==> config.mk <==
export PLATFORM = asap7
export DESIGN_NAME = alu_pipe
export DESIGN_NICKNAME = d
export VERILOG_FILES = /design/src/rtl/alu_pipe.sv
export SDC_FILE = /design/constraint.sdc
export NUM_CORES = 1
export LEC_CHECK = 0
export BUFFER_PORTS_ARGS = -buffer_cell BUFx4_ASAP7_75t_R
export CAP_MARGIN = 30
export CORE_MARGIN = 2.5
export CORE_UTILIZATION = 54
export CORNER = WC
export CTS_CLUSTER_SIZE = 40
export DETAILED_ROUTE_END_ITERATION = 8
export MAX_ROUTING_LAYER = M5
export PLACE_DENSITY = 0.89
export REMOVE_ABC_BUFFERS = 1
export SLEW_MARGIN = 20
export SYNTH_ARGS = -nofsm -noshare
export SYNTH_HDL_FRONTEND = slang
export SYNTH_SLANG_ARGS = --single-unit
export TNS_END_PERCENT = 20
==> constraint.sdc <==
# times in ps, capacitances in fF
create_clock -name clk -period 660 [get_ports clk]
set_clock_uncertainty 20 [all_clocks]
set_input_delay 66 -clock clk [delete_from_list [all_inputs] [get_ports clk]]
set_output_delay 66 -clock clk [all_outputs]
set_load 0.5 [all_outputs]
==> src/rtl/alu_pipe.sv <==
// Two-stage pipelined ALU with valid/ready handshakes on both sides.
// Stage 1 captures the operand/opcode triple; stage 2 holds the result, the {Z,N,C,V} flags and the illegal-opcode flag.
module alu_pipe #(
  parameter int NB_DATA = 8,
  parameter int NB_OP   = 6
) (
  input  logic               clk,
  input  logic               i_rst_n,
  input  logic               i_valid,
  output logic               o_ready,
  input  logic [NB_DATA-1:0] i_datoA,
  input  logic [NB_DATA-1:0] i_datoB,
  input  logic [NB_OP-1:0]   i_operation,
  output logic               o_valid,
  input  logic               i_ready,
  output logic [NB_DATA-1:0] o_result,
  output logic [3:0]         o_flags,
  output logic               o_err
);

  localparam int NB_SH = (NB_DATA > 1) ? $clog2(NB_DATA) : 1;
  localparam int MSB   = NB_DATA - 1;

  localparam logic [NB_DATA-1:0] SH_LIMIT = NB_DATA'(NB_DATA);

  localparam logic [NB_OP-1:0] OP_ADD = NB_OP'(6'b100000);
  localparam logic [NB_OP-1:0] OP_SUB = NB_OP'(6'b100010);
  localparam logic [NB_OP-1:0] OP_AND = NB_OP'(6'b100100);
  localparam logic [NB_OP-1:0] OP_OR  = NB_OP'(6'b100101);
  localparam logic [NB_OP-1:0] OP_XOR = NB_OP'(6'b100110);
  localparam logic [NB_OP-1:0] OP_NOR = NB_OP'(6'b100111);
  localparam logic [NB_OP-1:0] OP_SRA = NB_OP'(6'b000011);
  localparam logic [NB_OP-1:0] OP_SRL = NB_OP'(6'b000010);

  logic               s1_valid;
  logic [NB_DATA-1:0] s1_a;
  logic [NB_DATA-1:0] s1_b;
  logic [NB_OP-1:0]   s1_op;
  logic               s2_valid;
  logic               en1;
  logic               en2;

  logic [NB_DATA:0]   sum;
  logic [NB_DATA:0]   diff;
  logic [NB_SH-1:0]   sh;
  logic               sh_big;
  logic [NB_DATA-1:0] res;
  logic               carry;
  logic               ovf;
  logic               illegal;
  logic [3:0]         flags;

  // A stage may load when its downstream neighbour can take its current content.
  assign en2     = ~s2_valid | i_ready;
  assign en1     = ~s1_valid | en2;
  assign o_ready = en1;
  assign o_valid = s2_valid;

  // The extra top bit of diff is the borrow: it is set exactly when A < B unsigned.
  assign sum    = {1'b0, s1_a} + {1'b0, s1_b};
  assign diff   = {1'b0, s1_a} - {1'b0, s1_b};
  assign sh_big = (s1_b >= SH_LIMIT);
  assign sh     = s1_b[NB_SH-1:0];

  // NOTE: every always_comb output is given a default first so no path leaves it unassigned (no latch).
  always_comb begin
    res     = '0;
    carry   = 1'b0;
    ovf     = 1'b0;
    illegal = 1'b0;
    case (s1_op)
      OP_ADD: begin
        res   = sum[MSB:0];
        carry = sum[NB_DATA];
        ovf   = (s1_a[MSB] == s1_b[MSB]) && (sum[MSB] != s1_a[MSB]);
      end
      OP_SUB: begin
        res   = diff[MSB:0];
        carry = diff[NB_DATA];
        ovf   = (s1_a[MSB] != s1_b[MSB]) && (diff[MSB] != s1_a[MSB]);
      end
      OP_AND: res = s1_a & s1_b;
      OP_OR:  res = s1_a | s1_b;
      OP_XOR: res = s1_a ^ s1_b;
      OP_NOR: res = ~(s1_a | s1_b);
      OP_SRL: begin
        if (sh_big) res = '0;
        else        res = s1_a >> sh;
      end
      OP_SRA: begin
        // Kept as an if/else: in a ?: next to an unsigned operand the shift would lose its sign fill.
        if (sh_big) res = {NB_DATA{s1_a[MSB]}};
        else        res = $signed(s1_a) >>> sh;
      end
      default: illegal = 1'b1;
    endcase
    flags = illegal ? 4'b0000 : {(res == '0), res[MSB], carry, ovf};
  end

  // NOTE: sequential state uses non-blocking assignments so every register samples pre-edge values.
  always_ff @(posedge clk or negedge i_rst_n) begin
    if (!i_rst_n) begin
      s1_valid <= 1'b0;
      s1_a     <= '0;
      s1_b     <= '0;
      s1_op    <= '0;
    end else if (en1) begin
      s1_valid <= i_valid;
      if (i_valid) begin
        s1_a  <= i_datoA;
        s1_b  <= i_datoB;
        s1_op <= i_operation;
      end
    end
  end

  always_ff @(posedge clk or negedge i_rst_n) begin
    if (!i_rst_n) begin
      s2_valid <= 1'b0;
      o_result <= '0;
      o_flags  <= 4'b0000;
      o_err    <= 1'b0;
    end else if (en2) begin
      s2_valid <= s1_valid;
      if (s1_valid) begin
        o_result <= res;
        o_flags  <= flags;
        o_err    <= illegal;
      end
    end
  end

endmodule

==> asap7_excerpts/config.mk <==
# Some lines of asap7/config.mk
# A value set with ?= is a default, which the design's own settings replace.
export DONT_USE_CELLS          = *x1p*_ASAP7* *xp*_ASAP7*
export DONT_USE_CELLS          += SDF* ICG*
export IO_PLACER_H             ?= M4
export IO_PLACER_V             ?= M5
export MIN_ROUTING_LAYER       ?= M2
export MIN_CLK_ROUTING_LAYER   ?= M4
export MAX_ROUTING_LAYER       ?= M7
==> asap7_excerpts/tech.lef <==
# Some lines of asap7/lef/asap7_tech_1x_201209.lef
LAYER M2
  TYPE ROUTING ;
  DIRECTION HORIZONTAL ;
  WIDTH 0.018 ;
  PITCH 0.045 0.036 ;
END M2
LAYER M3
  TYPE ROUTING ;
  DIRECTION VERTICAL ;
  PITCH 0.036 ;
  WIDTH 0.018 ;
END M3
LAYER M4
  TYPE ROUTING ;
  DIRECTION HORIZONTAL ;
  PITCH 0.048 ;
  WIDTH 0.024 ;
END M4
LAYER M5
  TYPE ROUTING ;
  DIRECTION VERTICAL ;
  PITCH 0.048 ;
  WIDTH 0.024 ;
END M5
LAYER M6
  TYPE ROUTING ;
  DIRECTION HORIZONTAL ;
  PITCH 0.064 ;
  WIDTH 0.032 ;
END M6
LAYER M7
  TYPE ROUTING ;
  DIRECTION VERTICAL ;
  PITCH 0.064 ;
  WIDTH 0.032 ;
  TYPE ROUTING ;
  DIRECTION VERTICAL ;
END M7
# Some lines of asap7/lef/asap7sc7p5t_28_R_1x_220121a.lef
SITE asap7sc7p5t
  CLASS CORE ;
  SIZE 0.054 BY 0.270 ;
END asap7sc7p5t
==> asap7_excerpts/setRC.tcl <==
# Some lines of asap7/setRC.tcl
# kohm/um and fF/um, for estimates until the routed wires are extracted.
set_layer_rc -layer M2 -resistance 4.62311E-02 -capacitance 1.84542E-01
set_layer_rc -layer M3 -resistance 3.63251E-02 -capacitance 1.53955E-01
set_layer_rc -layer M4 -resistance 2.03083E-02 -capacitance 1.89434E-01
set_layer_rc -layer M5 -resistance 1.93005E-02 -capacitance 1.71593E-01
set_layer_rc -layer M6 -resistance 1.18619E-02 -capacitance 1.76146E-01
set_layer_rc -layer M7 -resistance 1.25311E-02 -capacitance 1.47030E-01
set_wire_rc -signal -resistance 3.23151E-02 -capacitance 1.73323E-01
set_wire_rc -clock -resistance 5.13971E-02 -capacitance 1.44549E-01
==> asap7_excerpts/cells.lib <==
/* Excerpt of the cell library that the flow read, with its values unchanged. It holds, for a
   selection of cell families, the type with the most total area after synthesis (run 1). Some cells
   of the worst setup path after layout (run 1) are included. Some of that path's arcs have their
   delay table, with only the index points near the path's slews and loads. Of an arc's conditions,
   only those that set its delay on the path are kept. The other tables are samples, cut to their
   first index points. Units and nominal conditions, the same in each file, are given once. Other
   cells, attributes and tables are omitted. */
/* asap7/lib/NLDM/asap7sc7p5t_AO_RVT_SS_nldm_211120.lib.gz */
library (asap7sc7p5t_AO_RVT_SS_nldm_211120) {
  delay_model : table_lookup;
  capacitive_load_unit (1,ff);
  leakage_power_unit : "1pW";
  time_unit : "1ps";
  voltage_unit : "1V";
  nom_temperature : 100;
  nom_voltage : 0.63;
  operating_conditions (PVT_0P63V_100C) {
    process : 1;
    temperature : 100;
    voltage : 0.63;
  }
  lu_table_template (delay_template_7x7_x1) {
    variable_1 : input_net_transition;
    variable_2 : total_output_net_capacitance;
  }
  cell (AO21x1_ASAP7_75t_R) {
    area : 0.08748;
    leakage_power () {
      value : 1595.57;
    }
    pin (Y) {
      direction : output;
      function : "(A1 * A2) + (B)";
      max_capacitance : 46.08;
    }
    pin (A1) {
      direction : input;
      capacitance : 0.514506;
    }
    pin (A2) {
      direction : input;
      capacitance : 0.528252;
    }
    pin (B) {
      direction : input;
      capacitance : 0.529141;
    }
  }
  cell (AO32x1_ASAP7_75t_R) {
    area : 0.11664;
    pin (Y) {
      direction : output;
      function : "(A1 * A2 * A3) + (B1 * B2)";
      max_capacitance : 46.08;
      timing () {
        related_pin : "A3";
        timing_sense : positive_unate;
        timing_type : combinational;
        when : "(A1 * A2 * B1 * !B2)";
        cell_rise (delay_template_7x7_x1) {
          index_1 ("10, 20, 40");
          index_2 ("0.72, 1.44");
          values ( \
            "34.5884, 40.4984", \
            "36.7287, 42.633", \
            "40.5242, 46.4387" \
          );
        }
      }
    }
    pin (A1) {
      direction : input;
      capacitance : 0.466978;
    }
    pin (A2) {
      direction : input;
      capacitance : 0.382854;
    }
    pin (A3) {
      direction : input;
      capacitance : 0.431154;
    }
    pin (B1) {
      direction : input;
      capacitance : 0.415392;
    }
    pin (B2) {
      direction : input;
      capacitance : 0.373094;
    }
  }
}
/* asap7/lib/NLDM/asap7sc7p5t_INVBUF_RVT_SS_nldm_220122.lib.gz */
library (asap7sc7p5t_INVBUF_RVT_SS_nldm_211120) {
  lu_table_template (delay_template_7x7_x1) {
    variable_1 : input_net_transition;
    variable_2 : total_output_net_capacitance;
  }
  cell (INVx1_ASAP7_75t_R) {
    area : 0.04374;
    pin (Y) {
      direction : output;
      function : "!A";
      max_capacitance : 46.08;
      timing () {
        related_pin : "A";
        timing_sense : negative_unate;
        timing_type : combinational;
        cell_rise (delay_template_7x7_x1) {
          index_1 ("20, 40");
          index_2 ("0.72, 1.44, 2.88, 5.76");
          values ( \
            "15.21, 20.0288, 29.3156, 47.7034", \
            "20.1677, 26.8262, 36.9058, 55.3468" \
          );
        }
      }
    }
    pin (A) {
      direction : input;
      capacitance : 0.578766;
    }
  }
}
/* asap7/lib/NLDM/asap7sc7p5t_OA_RVT_SS_nldm_211120.lib.gz */
library (asap7sc7p5t_OA_RVT_SS_nldm_211120) {
  cell (OA21x2_ASAP7_75t_R) {
    area : 0.10206;
    leakage_power () {
      value : 2495.68;
    }
    pin (Y) {
      direction : output;
      function : "(A1 * B) + (A2 * B)";
      max_capacitance : 92.16;
    }
    pin (A1) {
      direction : input;
      capacitance : 0.513005;
    }
    pin (A2) {
      direction : input;
      capacitance : 0.542924;
    }
    pin (B) {
      direction : input;
      capacitance : 0.531608;
    }
  }
}
/* asap7/lib/NLDM/asap7sc7p5t_SEQ_RVT_SS_nldm_220123.lib */
library (asap7sc7p5t_SEQ_RVT_SS_nldm_220123) {
  power_lut_template (passive_power_template_7x1) {
    variable_1 : input_transition_time;
  }
  cell (DFFASRHQNx1_ASAP7_75t_R) {
    area : 0.37908;
    leakage_power () {
      value : 4004.39;
    }
    pin (QN) {
      direction : output;
      function : "IQN";
      max_capacitance : 46.08;
    }
    pin (CLK) {
      direction : input;
      capacitance : 0.433982;
      internal_power () {
        when : "(!D * !RESETN * !SETN * !QN)";
        rise_power (passive_power_template_7x1) {
          index_1 ("5, 10");
          values ( \
            "0.212268, 0.210696" \
          );
        }
      }
    }
    pin (D) {
      direction : input;
      capacitance : 0.527811;
    }
    pin (RESETN) {
      direction : input;
      capacitance : 0.704025;
    }
    pin (SETN) {
      direction : input;
      capacitance : 1.02641;
    }
    ff (IQN,IQNN) {
      clear : "!SETN";
      clocked_on : "CLK";
      next_state : "!D";
      preset : "!RESETN";
    }
  }
}
/* asap7/lib/NLDM/asap7sc7p5t_SIMPLE_RVT_SS_nldm_211120.lib.gz */
library (asap7sc7p5t_SIMPLE_RVT_SS_nldm_211120) {
  lu_table_template (delay_template_7x7_x1) {
    variable_1 : input_net_transition;
    variable_2 : total_output_net_capacitance;
  }
  cell (NOR2x1_ASAP7_75t_R) {
    area : 0.08748;
    leakage_power () {
      value : 1352.53;
    }
    pin (Y) {
      direction : output;
      function : "(!A * !B)";
      max_capacitance : 46.08;
    }
    pin (A) {
      direction : input;
      capacitance : 0.940205;
    }
    pin (B) {
      direction : input;
      capacitance : 0.955654;
    }
  }
  cell (OR3x1_ASAP7_75t_R) {
    area : 0.08748;
    pin (Y) {
      direction : output;
      function : "(A) + (B) + (C)";
      max_capacitance : 46.08;
      timing () {
        related_pin : "B";
        timing_sense : positive_unate;
        timing_type : combinational;
        cell_fall (delay_template_7x7_x1) {
          index_1 ("10, 20");
          index_2 ("0.72, 1.44, 2.88");
          values ( \
            "43.5176, 49.032, 58.0555", \
            "45.6194, 51.1394, 60.1678" \
          );
        }
      }
    }
    pin (A) {
      direction : input;
      capacitance : 0.549179;
    }
    pin (B) {
      direction : input;
      capacitance : 0.510903;
    }
    pin (C) {
      direction : input;
      capacitance : 0.511424;
    }
  }
  cell (XNOR2x2_ASAP7_75t_R) {
    area : 0.16038;
    pin (Y) {
      direction : output;
      function : "(A * B) + (!A * !B)";
      max_capacitance : 92.16;
      timing () {
        related_pin : "B";
        timing_sense : positive_unate;
        timing_type : combinational;
        when : "A";
        cell_fall (delay_template_7x7_x1) {
          index_1 ("5, 10, 20, 40");
          index_2 ("1.44, 2.88");
          values ( \
            "39.8557, 45.4081", \
            "41.0996, 46.6549", \
            "43.4133, 48.9818", \
            "48.033, 53.5825" \
          );
        }
      }
    }
    pin (A) {
      direction : input;
      capacitance : 0.902191;
    }
    pin (B) {
      direction : input;
      capacitance : 0.858791;
    }
  }
}
# Word-level counts from Yosys, hierarchy flattened
# Cells that the tools add are included.
dict set report word_totals {
  ff_bits 37
  wordCells 46
}
dict set report classes {
  mux 7
  shifts 2
  n_reduce_logical 6
  n_bitwise 8
  n_lt_le_gt_ge 1
  eq_ne 12
  addsub 2
}
# operator count
set op_table {}
lappend op_table {{one-hot mux 8 bit (8 select lines)} 1}
lappend op_table {{== test 6 bit (second input constant)} 6}
lappend op_table {{two-way mux 8 bit} 2}
lappend op_table {{== test 6 x 2 -> 1 bit (second input constant)} 2}
lappend op_table {{adder 8 x 8 -> 9 bit} 1}
lappend op_table {{subtractor 8 x 8 -> 9 bit} 1}
lappend op_table {{bitwise AND 8 bit} 1}
lappend op_table {{greater-or-equal comparator 8 x 4 -> 1 bit (second input constant)} 1}
lappend op_table {{zero test 8 bit} 1}
lappend op_table {{NOT 8 bit} 1}
lappend op_table {{OR 8 bit} 1}
lappend op_table {{OR reduction 8 bit} 1}
lappend op_table {{>> shifter 8 x 3 -> 8 bit} 1}
lappend op_table {{>>> shifter 8 x 3 -> 8 bit} 1}
lappend op_table {{XOR 8 bit} 1}
lappend op_table {{two-way mux 4 bit} 1}
lappend op_table {{one-hot mux 1 bit (2 select lines)} 2}
lappend op_table {{AND reduction 2 bit} 2}
lappend op_table {{!= test 1 bit} 3}
lappend op_table {{logical AND 1 bit} 2}
lappend op_table {{NOT 1 bit} 2}
lappend op_table {{OR 1 bit} 2}
lappend op_table {{== test 1 bit} 1}
lappend op_table {{two-way mux 1 bit} 1}

# Longest topological paths before layout
# Gate-level depths: netlist (run 1).
dict set report logic_depth {
  ltp_word 5
  ltp_mapped 13
}

# Worst setup path before layout (run 1)
# Ideal clock, no wire load.
dict set report synth_timing {
  path_type {register -> register}
  start {register s1_a[0]}
  end {register o_flags[3]}
  arrival_time_ps 592.2
  path_stages_with_launch 14
  synth_period_minus_slack_ps 645.2
  setup_slack_ps 14.8
  cell_sequence {DFFASRHQNx1 > BUFx2 > OR2x2 > INVx1 > FAx1 > MAJx2 > OA221x2 > OR3x1 > OA31x2 > XNOR2x2 > AOI21x1 > AND5x1 > AO32x1 > BUFx3}
}
dict set report synth_via {
  elab_chain_len 5
}
# item line_no
set synth_rtl {}
lappend synth_rtl {{start: declaration} 36} ;# logic [NB_DATA-1:0] s1_a;
lappend synth_rtl {{start signal: assignment} 110} ;# s1_a <= i_datoA;
lappend synth_rtl {{branches (longest 2 deep; another with subtractor 8 x 8 -> 9 bit)} -}
lappend synth_rtl {{one-hot mux 8 bit (8 select lines) (*)} 71} ;# case (s1_op)
lappend synth_rtl {{zero test 8 bit (*)} 97} ;# flags = illegal ? 4'b0000 : {(res == '0), res[MSB], carry, ovf};
lappend synth_rtl {{two-way mux 4 bit (*)} 97}
lappend synth_rtl {{end signal: assignment} 127} ;# o_flags <= flags;
lappend synth_rtl {{end: declaration} 17} ;# output logic [3:0] o_flags,
# Every way passes the cells marked *.
# A chain may end at the register's enable or synchronous reset.

# Worst setup path in the final report (run 1)
dict set report layout_timing {
  start {register s1_b[0]}
  end {register o_flags[3]}
}
dict set report layout_via {
  elab_chain_len 5
}
# item line_no
set layout_rtl {}
lappend layout_rtl {{start: declaration} 37} ;# logic [NB_DATA-1:0] s1_b;
lappend layout_rtl {{start signal: assignment} 111} ;# s1_b <= i_datoB;
lappend layout_rtl {{greater-or-equal comparator 8 x 4 -> 1 bit, or another cell as far along} 62} ;# assign sh_big = (s1_b >= SH_LIMIT);
lappend layout_rtl {{two-way mux 8 bit, or another cell as far along} 92} ;# if (sh_big) res = {NB_DATA{s1_a[MSB]}};
lappend layout_rtl {{one-hot mux 8 bit (8 select lines) (*)} 71}
lappend layout_rtl {{zero test 8 bit (*)} 97}
lappend layout_rtl {{two-way mux 4 bit (*)} 97}
# Every way passes the cells marked *; elsewhere a longest branch is shown, timed or not.

# The excerpt's cells in the synthesized netlist (run 1)
# lib_cell count area_um2
set synth_cell_usage {}
lappend synth_cell_usage {DFFASRHQNx1 36 13.647}
lappend synth_cell_usage {AO21x1 43 3.762}
lappend synth_cell_usage {NOR2x1 36 3.149}
lappend synth_cell_usage {OA21x2 21 2.143}
lappend synth_cell_usage {INVx1 34 1.487}
lappend synth_cell_usage {OR3x1 11 0.962}
lappend synth_cell_usage {XNOR2x2 4 0.642}
lappend synth_cell_usage {AO32x1 3 0.350}
lappend synth_cell_usage {{other types (30)} 198 22.351}
lappend synth_cell_usage {{all cells} 386 48.493}

# Slew, load and delay along the final worst setup path (run 1)
# With extracted wires. A load is pins plus wire; the timer also models wire resistance, so a delay can differ from the table's value at that load.
dict set report layout_launch {
  path_type {register -> register}
  launch_clk_at_ps 80.1
}
# lib_cell arc edges wire_delay_in_ps in_slew_ps load_fF arc_delay_ps
set layout_arcs {}
lappend layout_arcs {DFFASRHQNx1 CLK->QN rise->fall 0.0 51.9 1.99 110.7}
lappend layout_arcs {OR2x2 B->Y fall->fall 0.2 51.6 3.17 53.9}
lappend layout_arcs {INVx1 A->Y fall->rise 0.3 27.2 1.73 24.3}
lappend layout_arcs {FAx1 CI->CON rise->fall 0.2 32.0 2.07 41.0}
lappend layout_arcs {MAJx2 C->Y fall->fall 0.1 61.9 1.67 56.6}
lappend layout_arcs {OA221x2 B2->Y fall->fall 0.2 20.4 0.57 49.0}
lappend layout_arcs {OR3x1 B->Y fall->fall 0.0 17.1 0.66 44.5}
lappend layout_arcs {OA31x2 B1->Y fall->fall 0.1 18.0 1.15 43.7}
lappend layout_arcs {XNOR2x2 B->Y fall->fall 0.1 18.7 1.34 42.7}
lappend layout_arcs {AOI21x1 A2->Y fall->rise 0.1 18.2 1.88 25.7}
lappend layout_arcs {AND5x1 A->Y rise->rise 0.1 38.8 0.82 60.2}
lappend layout_arcs {AO32x1 A3->Y rise->rise 0.1 26.3 0.60 36.9}
dict set report layout_path_end {
  arrival_time_ps 671.1
  required_time_ps 695.1
  setup_slack_ps 24.0
}

==> qor.log, run 1 <==
[pwr] clock power share 14.0%
[routing] first-pass detailed-route iteration total 4
[routing] Avg WL per Cell 2.00 um
[sta] Worst slew margin 49.6%
[cts] post-cts sizing count 0
[worst_setup_path] startpoint of the worst setup timing path s1_b[0]
[cells_and_area] ratio of cells with drive above 1 in the final layout 39.4%
[cts] insertion delay of the later-clocked pin in the worst-skew pair 82 ps
[pwr] net switching power 0.0000821 W
[sta] worst hold margin -0.683 ps
[cts] CTS root buf BUFx2
[floorplan] Core Region 86.3 um^2
[routing] Post-route DRC 0
[synth] Ys Warns 1
[placed_design] IO buf count 40
[floorplan] horizontal extent of the die 14.5 um
[floorplan] Core Rows 34
[worst_setup_path] reg-to-reg startpoint s1_b[0]
[run] max-cap violation count 0
[pwr] combinational fraction of design power 56.6%
[synth] Syn Inst Count 386
[worst_setup_path] slowest library cell on the worst path DFFASRHQNx1
[cells_and_area] area added between synthesis and finish 19.3%
[cells_and_area] commonest cells after routing, fill and taps aside 53 x BUFx2, 43 x AO21x1, 40 x BUFx4
[global_routing] largest net degree at the start of global routing 37
[pwr] standby leakage power 571 nW
[pwr] PwrDens 3580 mW/mm^2
[pwr] switching fraction of total power 39.6%
[floorplan] initial core utilization 56.2%
[routing] final antenna-violating net count 0
[worst_setup_path] biggest cell delay along the critical path 111 ps
[cells_and_area] most common library cell in the layout ignoring fill and taps BUFx2
[cts] total CTS buffers 5
[sta] number of endpoints failing setup at the final stage 0
[routing] Routed Wire Length 1.11 mm
[cells_and_area] count of non-filler cells in the finished layout 555
[sta] minimum period implied by the final worst setup slack 636 ps
[cts] CTS tree built
[sta] least setup slack across all paths after layout 24.0 ps
[floorplan] Die Ht 14.5 um
[worst_setup_path] endpoint type of the worst setup path flop
[sta] measured slew at the worst slew-check pin 161 ps
[sta] share of the clock period used by the worst path 96.4%
[cells_and_area] share of the core filled with cells in the final layout 67.1%
[worst_setup_path] Worst Path Class, Setup reg -> reg
[sta] unrepaired setup endpoints after global routing no
[cells_and_area] antenna diode count 0
[synth] share of flip-flops with an asynchronous set or reset 100%
[pwr] peak supply drop 1.04 mV
[placed_design] total placed cells including tap cells 522
[sta] Slew Limit Fails 0
[routing] total number of vias 4003
[worst_hold_path] kind of path behind the tightest hold check in -> async
[floorplan] ports placed on the boundary 41
[cts] H-tree level count 2
[global_routing] Tot GR Track Use 8.19%
[worst_setup_path] Worst Path Arrival 671 ps
[status] violations in the final reports negative hold slack
[placed_design] pre-CTS setup slack 31.9 ps
[worst_setup_path] crit path cell chain OR2x2 -> INVx1 -> FAx1 -> MAJx2 -> OA221x2 -> OR3x1 -> OA31x2 -> XNOR2x2 -> AOI21x1 -> AND5x1 -> AO32x1
[placed_design] final weighted congestion in routability-driven placement 0.707
[placed_design] DP HPWL 874 um
[cts] clock-pin slew on the worst setup and hold paths 54 ps
[synth] dominant register cell in the synthesized netlist DFFASRHQNx1
[synth] total of flip-flops plus latches after synthesis 36
[synth] post-synthesis instance area 48.5 um^2
[sta] Fmax achieved 1570 MHz
[global_routing] number of global-route vias before repair 3683
[global_routing] wire length of the first global-routing pass 1.78 mm
[synth] mean instance size in the synthesized netlist 0.126 um^2
[worst_setup_path] Max FO, Critical Path 4
[global_routing] grt ovf 0
[pwr] power share of the sequential group 29.4%
[routing] average via count per standard cell 7.21
[cells_and_area] net count reported at finish 516
[pwr] Int Pwr 0.000124 W
[worst_setup_path] critical path launch point type flop
[sta] final hold viol count 1
[worst_setup_path] endpoint required time on the critical path 695 ps
[cts] maximum clock path buffer count 2
[synth] proportion of synthesized chip area in sequential cells 28.1%
[cts] count of clock tree sinks 36
[floorplan] area of the die 210 um^2
[synth] distinct cell type count of the synthesized netlist 38
[routing] DRC violation total after the first TritonRoute iteration 141
[status] outcome finished with violations
metrics by stage:
stage	TNS, ps	hold slack [ps]	total power (W)	instance area [um^2]
2_1_floorplan	-67.0	17.8	0.000148	47.3
3_3_place_gp	0	71.6	0.000174	55.3
3_5_place_dp	0	75.7	0.000176	55.3
4_1_cts	0	0.100	0.000206	57.6
5_1_grt	0	1.68	0.000214	57.8
6_report	0	-0.683	0.000207	57.8
cell type report:
type / instances / area (um^2)
clock buffer: 6 / 0.569
clock inverter: 1 / 0.0875
fill: 456 / 28.4
inverter: 37 / 1.66
multi-input combinational: 280 / 30.4
sequential: 36 / 13.6
tap: 68 / 1.98
tie: 36 / 1.57
timing repair buffer: 91 / 7.87
Yosys cell counts (all sizes together), types with 4 or more instances:
cell type / number / area [um^2]
BUF: 32 / 2.70
OA22: 5 / 0.729
OA211: 11 / 1.28
AND3: 21 / 1.84
NAND2: 24 / 2.10
OAI21: 5 / 0.583
AOI21: 4 / 0.467
AND2: 15 / 1.31
XOR2: 12 / 1.92
NOR2: 36 / 3.15
DFFASRHQN: 36 / 13.6
AO221: 11 / 1.60
AND4: 7 / 0.714
NOR3: 4 / 0.642
OR3: 11 / 0.962
AND5: 5 / 0.758
OA21: 21 / 2.14
MAJ: 10 / 1.31
XNOR2: 4 / 0.642
INV: 37 / 1.66
OR2: 8 / 0.700
AO21: 43 / 3.76
repair_timing:
item	4_1_cts	5_1_grt
setup buffers	0	0
hold buffers	23	3
endpoints found under the hold margin	58	3
worst max-delay path, delay by kind of cell (launching register included):
kind	cells	cell delay [ps]
buf+inv	1	24
fa+ha+maj	2	98
xor+xnor	1	43
compound gates	4	155
simple gates	3	159
flops	1	111
power groups by stage:
stage	combinational [W]	sequential (W)	clock, W
after detailed placement	0.000114	0.0000621	0
after floorplan	0.0000804	0.0000681	0
after global routing	0.000122	0.0000616	0.0000308
final	0.000117	0.0000609	0.0000290
after global placement	0.000112	0.0000617	0
after CTS	0.000116	0.0000609	0.0000292
sequential cells by signal (all words and copies together) (netlist names):
signal and cells:
o_result 8, s1_a 8, s1_b 8, s1_op 6, o_flags 3, o_err 1, o_valid 1, s1_valid 1
per-layer routing:
metal / global-route usage (%) / wire length [um] / up-vias
M1: - / - / 1510
M2: 13.2 / 354 / 2103
M3: 13.4 / 561 / 330
M4: 2.02 / 151 / 60
M5: 1.71 / 46 / 0
M6: - / 0 / 0
M7: - / 0 / -
cell families (layout without fill, tap and decap cells):
group                      after synthesis  count (layout)  synth area share [%]
and+or+nand+nor                        135             135                  26.0
AOI/OAI and AO/OA                      116             116                  27.5
buffers and inverters                   69             135                  8.99
DFF                                     36              36                  28.1
xor gates and xnor gates                16              16                  5.29
adders and majority gates               13              13                  3.97
other                                    1              36                0.0902
path summary, 6_finish.rpt:
check,to,slack [ps],depth (start not counted)
min reg2reg,o_valid,74,1
min,s1_b[3],-0.7,2
max in group asynchronous,o_valid,575,2
max reg2reg,o_flags[3],24,11
min in group clk,s1_valid,20,4
max,o_flags[3],24,11
No activity file was read; power rests on OpenSTA's default activity.
==> run 2: changes to the inputs <==
--- a/config.mk
+++ b/config.mk
@@ -5,15 +5,15 @@
 export SDC_FILE = /design/constraint.sdc
 export NUM_CORES = 1
 export LEC_CHECK = 0
-export BUFFER_PORTS_ARGS = -buffer_cell BUFx4_ASAP7_75t_R
 export CAP_MARGIN = 30
 export CORE_MARGIN = 2.5
-export CORE_UTILIZATION = 54
+export CORE_UTILIZATION = 55
 export CORNER = WC
 export CTS_CLUSTER_SIZE = 40
 export DETAILED_ROUTE_END_ITERATION = 8
+export DONT_BUFFER_PORTS = 1
 export MAX_ROUTING_LAYER = M5
-export PLACE_DENSITY = 0.89
+export PLACE_DENSITY = 0.86
 export REMOVE_ABC_BUFFERS = 1
 export SLEW_MARGIN = 20
 export SYNTH_ARGS = -nofsm -noshare
==> run 2 against run 1 <==
  * The run now ends clean
  * Highest routed layer unchanged
  * Largest power group unchanged
  * Die area is 1.2% lower
  * Via count shrank 3.4%
  * Sequential power shrank 2%
==> qor.log, run 2 (same netlist as run 1, synthesis figures left out) <==
[global_routing] largest net degree at the start of global routing 37 [unchanged]
[routing] Post-route DRC 0 [unchanged]
[placed_design] total placed cells including tap cells 483 [-7.5%]
[cells_and_area] antenna diode count 0 [unchanged]
[placed_design] IO buf count 0 [-100%]
[floorplan] horizontal extent of the die 14.4 um [-0.60%]
[run] max-cap violation count 0 [unchanged]
[worst_hold_path] kind of path behind the tightest hold check in -> reg
[cells_and_area] commonest cells after routing, fill and taps aside 81 x BUFx2, 43 x AO21x1, 36 x NOR2x1, 36 x DFFASRHQNx1, 36 x TIEHIx1
[worst_setup_path] Critical Path End o_flags[3]
[floorplan] area of the die 207 um^2 [-1.2%]
[cells_and_area] net count reported at finish 505 [-2.1%]
[worst_setup_path] Worst Path Arrival 665 ps [-6 ps]
[floorplan] Core Region 85.8 um^2 [-0.57%]
[floorplan] Die Ht 14.4 um [-0.60%]
[global_routing] wire length of the first global-routing pass 1.69 mm [-5.2%]
[worst_setup_path] critical path launch point type flop
[cells_and_area] area added between synthesis and finish 15.8%
[sta] Fmax achieved 1580 MHz [+0.18%]
[worst_setup_path] endpoint required time on the critical path 690 ps [-5 ps]
[cts] CTS tree built
[cts] insertion delay of the later-clocked pin in the worst-skew pair 78 ps [-4 ps]
[sta] final hold viol count 0 [-1]
[worst_setup_path] Max FO, Critical Path 25 [+21]
[cts] clock-pin slew on the worst setup and hold paths 50 ps [-4 ps]
[worst_setup_path] Worst Path Class, Setup reg -> reg
[routing] Routed Wire Length 1.07 mm [-3.9%]
[global_routing] number of global-route vias before repair 3585 [-2.7%]
[cells_and_area] share of the core filled with cells in the final layout 65.5% [-1.6 points]
[sta] minimum period implied by the final worst setup slack 635 ps [-1.16 ps]
[pwr] standby leakage power 539 nW [-5.8%]
[global_routing] Tot GR Track Use 7.82% [-0.37 points]
[worst_setup_path] flop-to-flop setup slack 25 ps [about the same]
[cts] total CTS buffers 5 [unchanged]
[sta] Worst slew margin 49.4% [-0.25 points]
[global_routing] grt ovf 0 [unchanged]
[sta] Slew Limit Fails 0 [unchanged]
[cts] H-tree level count 2 [unchanged]
[worst_setup_path] startpoint of the worst setup timing path s1_b[1]
[worst_setup_path] cell depth of the worst flop-to-flop path 10 [-1]
[pwr] post-route total power 0.000201 W [-2.8%]
[sta] measured slew at the worst slew-check pin 162 ps [+0.791 ps]
[sta] share of the clock period used by the worst path 96.2% [-0.18 points]
[pwr] peak supply drop 1.21 mV [+16%]
[routing] average via count per standard cell 7.11 [-1.4%]
[cells_and_area] leading registers by flop count o_result x8, s1_a x8, s1_b x8
[sta] number of endpoints failing setup at the final stage 0 [unchanged]
[cells_and_area] most common library cell in the layout ignoring fill and taps BUFx2
[worst_setup_path] slowest library cell on the worst path DFFASRHQNx1
[sta] unrepaired setup endpoints after global routing no
[floorplan] ports placed on the boundary 41 [unchanged]
[cts] count of clock tree sinks 36 [unchanged]
[floorplan] Core Rows 34 [unchanged]
[routing] total number of vias 3867 [-3.4%]
[placed_design] DP HPWL 824 um [-5.7%]
[worst_setup_path] endpoint type of the worst setup path flop
[status] outcome finished, final reports clean
[routing] DRC violation total after the first TritonRoute iteration 128 [-9.2%]
[sta] Setup Total Neg Slack 0 ps [unchanged]
[cells_and_area] ratio of cells with drive above 1 in the final layout 38.0% [-1.4 points]
[cts] CTS root buf BUFx2
[pwr] PwrDens 3580 mW/mm^2 [about the same]
[routing] final antenna-violating net count 0 [unchanged]
[cells_and_area] count of non-filler cells in the finished layout 544 [-2.0%]
[worst_setup_path] capture point of the worst reg-to-reg path o_flags[3]
[worst_setup_path] reg-to-reg startpoint s1_b[1]
[routing] Avg WL per Cell 1.97 um [-1.9%]
[routing] first-pass detailed-route iteration total 4 [unchanged]
[worst_setup_path] biggest cell delay along the critical path 108 ps [-3 ps]
[worst_setup_path] crit path cell chain BUFx5 -> OA22x2 -> AO221x1 -> AOI221x1 -> NOR2x1 -> FAx1 -> AOI221x1 -> AND3x1 -> AND3x1 -> AO32x1
[worst_hold_path] Hold Path Depth 4
[placed_design] final weighted congestion in routability-driven placement 0.698 [-1.2%]
[floorplan] initial core utilization 56.5% [+0.32 points]
[cts] maximum clock path buffer count 2 [unchanged]
## run 2: changes by cell type in the layout (fill, tap and decap cells not counted), sizes merged
cell and delta:
INV -1, BUF -10
## run 2: area by class of cell
class | instances | area (um^2)
inverters | 37 | 1.66
flip-flops and latches | 36 | 13.6
tie cells | 36 | 1.57
multi-input cells | 280 | 30.4
fillers | 451 | 29.6
clock buffers | 7 | 0.642
well taps | 68 | 1.98
repair buffers | 80 | 6.23
## run 2: per-stage QoR
stage / cell area (um^2) / worst slack [ps] / hold slack (ps)
floorplan: 47.3 / -52.0 / 17.8
global placement: 51.3 / 42.2 / 20.0
detailed placement: 51.3 / 29.9 / 20.0
CTS: 55.6 / 23.9 / 4.88
finish: 56.2 / 25.1 / 7.52
global route: 56.2 / 3.36 / 3.41
## run 2: worst min path at each step
stage,startpoint,endpoint,slack [ps]
2_1_floorplan,i_rst_n,o_err,18
3_3_place_gp,i_rst_n,s1_a[3],20
3_5_place_dp,i_rst_n,s1_b[3],20
4_1_cts,i_valid,s1_valid,5
5_1_grt,i_valid,s1_valid,3
6_report,i_valid,s1_valid,8
## run 2: worst max-delay path: cells and delay by family, from the launching register on
kind	cells	cell delay, ps
flops	1	108
buf+inv	1	67
fa+ha+maj	1	81
compound gates	5	209
simple gates	3	118
## run 2: routing by layer
layer  global-route usage [%]  vias up  wire length (um)
M1                          -     1488                 -
M2                       12.9     2038               350
M3                       12.1      299               516
M4                       2.27       42               154
M5                       1.93        0                47
M6                          -        0                 0
M7                          -        -                 0
## run 2: where the power goes
group	switching (W)	internal [W]	leakage [nW]
registers	0.00000797	0.0000516	85.2
clock network	0.0000161	0.0000122	9.90
logic	0.0000556	0.0000572	443
## run 2: timing repair
item                                    4_1_cts  5_1_grt
gates resized for setup                       0        1
endpoints found under the hold margin        60        5
setup buffers                                 0        0
endpoints found under the setup margin        0        1
hold buffers                                 50        2
==> run 3: changes to the inputs <==
--- a/config.mk
+++ b/config.mk
@@ -13,7 +13,7 @@
 export DETAILED_ROUTE_END_ITERATION = 8
 export DONT_BUFFER_PORTS = 1
 export MAX_ROUTING_LAYER = M5
-export PLACE_DENSITY = 0.86
+export PLACE_DENSITY_LB_ADDON = 0.08
 export REMOVE_ABC_BUFFERS = 1
 export SLEW_MARGIN = 20
 export SYNTH_ARGS = -nofsm -noshare
==> run 3 against run 2 <==
  * Global-route usage up 0.35 points
  * Count of clock-buffer cells in the layout up 1
  * First-iteration DRC count is 21% lower
  * Register-to-register slack better by 5 ps
  * Cell count decreased by 0.18%
  * Sequential power rose by 1%
  * Critical endpoint unchanged
  * Largest cell class unchanged
==> qor.log, run 3 (same netlist as run 1, synthesis figures left out) <==
[worst_setup_path] biggest cell delay along the critical path 110 ps [+2 ps]
[cells_and_area] Layout Cell Area excl Fill 56.0 um^2 [-0.31%]
[floorplan] Die Ht 14.4 um [unchanged]
[worst_setup_path] endpoint required time on the critical path 695 ps [+5 ps]
[placed_design] instance area at placement 51.0 um^2 [-0.54%]
[cells_and_area] share of the core filled with cells in the final layout 65.3% [-0.20 points]
[worst_setup_path] Worst Path Arrival 665 ps [about the same]
[worst_setup_path] endpoint type of the worst setup path flop
[pwr] post-route total power 0.000202 W [+0.19%]
[sta] measured slew at the worst slew-check pin 168 ps [+6.30 ps]
[cts] CTS root buf BUFx2
[routing] M4 wire len 122 um [-21%]
[run] max-cap violation count 0 [unchanged]
[pwr] PwrDens 3600 mW/mm^2 [+0.50%]
[status] outcome finished, final reports clean
[placed_design] final weighted congestion in routability-driven placement 0.703 [+0.62%]
[worst_setup_path] reg-to-reg startpoint s1_b[1]
[cts] post-cts sizing count 0 [unchanged]
[sta] minimum period implied by the final worst setup slack 630 ps [-4.83 ps]
[sta] final hold viol count 0 [unchanged]
[routing] Routed Wire Length 1.10 mm [+2.4%]
[sta] worst hold margin 6.77 ps [-0.755 ps]
[cts] insertion delay of the later-clocked pin in the worst-skew pair 81 ps [+3 ps]
[sta] Worst slew margin 47.4% [-2.0 points]
[global_routing] wire length of the first global-routing pass 1.73 mm [+2.5%]
[cts] count of clock tree sinks 36 [unchanged]
[routing] DRC violation total after the first TritonRoute iteration 101 [-21%]
[worst_setup_path] slowest library cell on the worst path DFFASRHQNx1
[placed_design] DP HPWL 844 um [+2.5%]
[sta] unrepaired setup endpoints after global routing no
[worst_setup_path] Max FO, Critical Path 25 [unchanged]
[routing] average via count per standard cell 7.09 [-0.31%]
[routing] first-pass detailed-route iteration total 4 [unchanged]
[global_routing] Tot GR Track Use 8.17% [+0.35 points]
[cells_and_area] commonest cells after routing, fill and taps aside 81 x BUFx2, 43 x AO21x1, 36 x NOR2x1, 36 x DFFASRHQNx1, 36 x TIEHIx1
[routing] Routed M2 length 391 um [+12%]
[cells_and_area] most common library cell in the layout ignoring fill and taps BUFx2
[routing] Post-route DRC 0 [unchanged]
[global_routing] grt ovf 0 [unchanged]
[sta] number of endpoints failing setup at the final stage 0 [unchanged]
[floorplan] ports placed on the boundary 41 [unchanged]
[cells_and_area] net count reported at finish 503 [-0.40%]
[floorplan] Core Rows 34 [unchanged]
[sta] Slew Limit Fails 0 [unchanged]
[global_routing] largest net degree at the start of global routing 37 [unchanged]
[worst_setup_path] crit path cell chain BUFx3 -> OA22x2 -> AO221x1 -> AOI221x1 -> NOR2x1 -> FAx1 -> AOI221x1 -> AND3x1 -> AND3x1 -> AO32x1
[cells_and_area] antenna diode count 0 [unchanged]
[placed_design] pre-CTS setup slack 40.1 ps [+10.2 ps]
[cells_and_area] final-layout fill cell count 479 [+6.2%]
[worst_setup_path] startpoint of the worst setup timing path s1_b[1]
[sta] least setup slack across all paths after layout 30.0 ps [+4.83 ps]
[placed_design] IO buf count 0 [unchanged]
[cts] H-tree level count 2 [unchanged]
[worst_setup_path] critical path launch point type flop
[floorplan] Core Region 85.8 um^2 [unchanged]
[cts] maximum clock path buffer count 2 [unchanged]
[cells_and_area] ratio of cells with drive above 1 in the final layout 37.9% [-0.13 points]
[cells_and_area] area added between synthesis and finish 15.5%
[floorplan] area of the die 207 um^2 [unchanged]
[routing] Avg WL per Cell 2.02 um [+2.6%]
[routing] DR top layer M5
[sta] share of the clock period used by the worst path 95.5% [-0.73 points]
[floorplan] initial core utilization 56.5% [unchanged]
[worst_hold_path] kind of path behind the tightest hold check in -> async
[global_routing] number of global-route vias before repair 3502 [-2.3%]
[cts] clock-pin slew on the worst setup and hold paths 53 ps [+3 ps]
[sta] Fmax achieved 1590 MHz [+0.77%]
[cts] total CTS buffers 5 [unchanged]
[floorplan] horizontal extent of the die 14.4 um [unchanged]
[cells_and_area] leading registers by flop count o_result x8, s1_a x8, s1_b x8
[routing] total number of vias 3848 [-0.49%]
[routing] Routed M3 length 531 um [+2.9%]
[cts] CTS tree built
[pwr] peak supply drop 0.925 mV [-23%]
[routing] final antenna-violating net count 0 [unchanged]
[pwr] standby leakage power 535 nW [-0.71%]
[worst_setup_path] Worst Path Class, Setup reg -> reg
## run 3: cell type report
type                    count  area, um^2  share of cell area (%)
flip-flops and latches     36        13.6                    24.4
repair buffers             78        6.01                    10.7
multi-input cells         280        30.4                    54.4
well taps                  68        1.98                    3.54
tie cells                  36        1.57                    2.81
inverters                  37        1.66                    2.97
clock buffers               8       0.685                    1.22
## run 3: timing repair
item	CTS	global route
hold buffers	50	3
setup buffers	0	0
hold endpoints to repair	60	7
## run 3: where the power goes
group	switching [W]	leakage, nW	internal, W
sequential	0.00000875	85.2	0.0000516
combinational	0.0000549	440	0.0000567
clock	0.0000168	9.90	0.0000123
## run 3: metal layers
layer | up-vias | GRT usage, %
M1 | 1485 | -
M2 | 2108 | 13.5
M3 | 218 | 12.5
M4 | 37 | 2.22
M5 | 0 | 2.30
M6 | 0 | -
M7 | - | -
## run 3: worst max-delay path: cells and delay by family, from the launching register on
| kind | cells | cell delay [ps] |
|---|---|---|
| AO/OA/AOI/OAI | 5 | 210 |
| flip-flops | 1 | 110 |
| buffers and inverters | 1 | 69 |
| adder cells (fa/ha/maj) | 1 | 72 |
| AND/OR/NAND/NOR | 3 | 119 |
## run 3: worst paths after layout
kind	to	slack, ps	depth (start not counted)
min	o_result[5]	7	3
min in group clk	s1_a[5]	11	3
max in group asynchronous	s1_a[1]	581	3
max	o_flags[3]	30	10
min reg2reg	o_result[5]	81	2
max reg2reg	o_flags[3]	30	10
## run 3: stage by stage
stage / instances / TNS [ps]
after floorplan: 389 / -67.0
after global placement: 480 / 0
after detailed placement: 480 / 0
after CTS: 538 / 0
after global routing: 543 / 0
final: 543 / 0
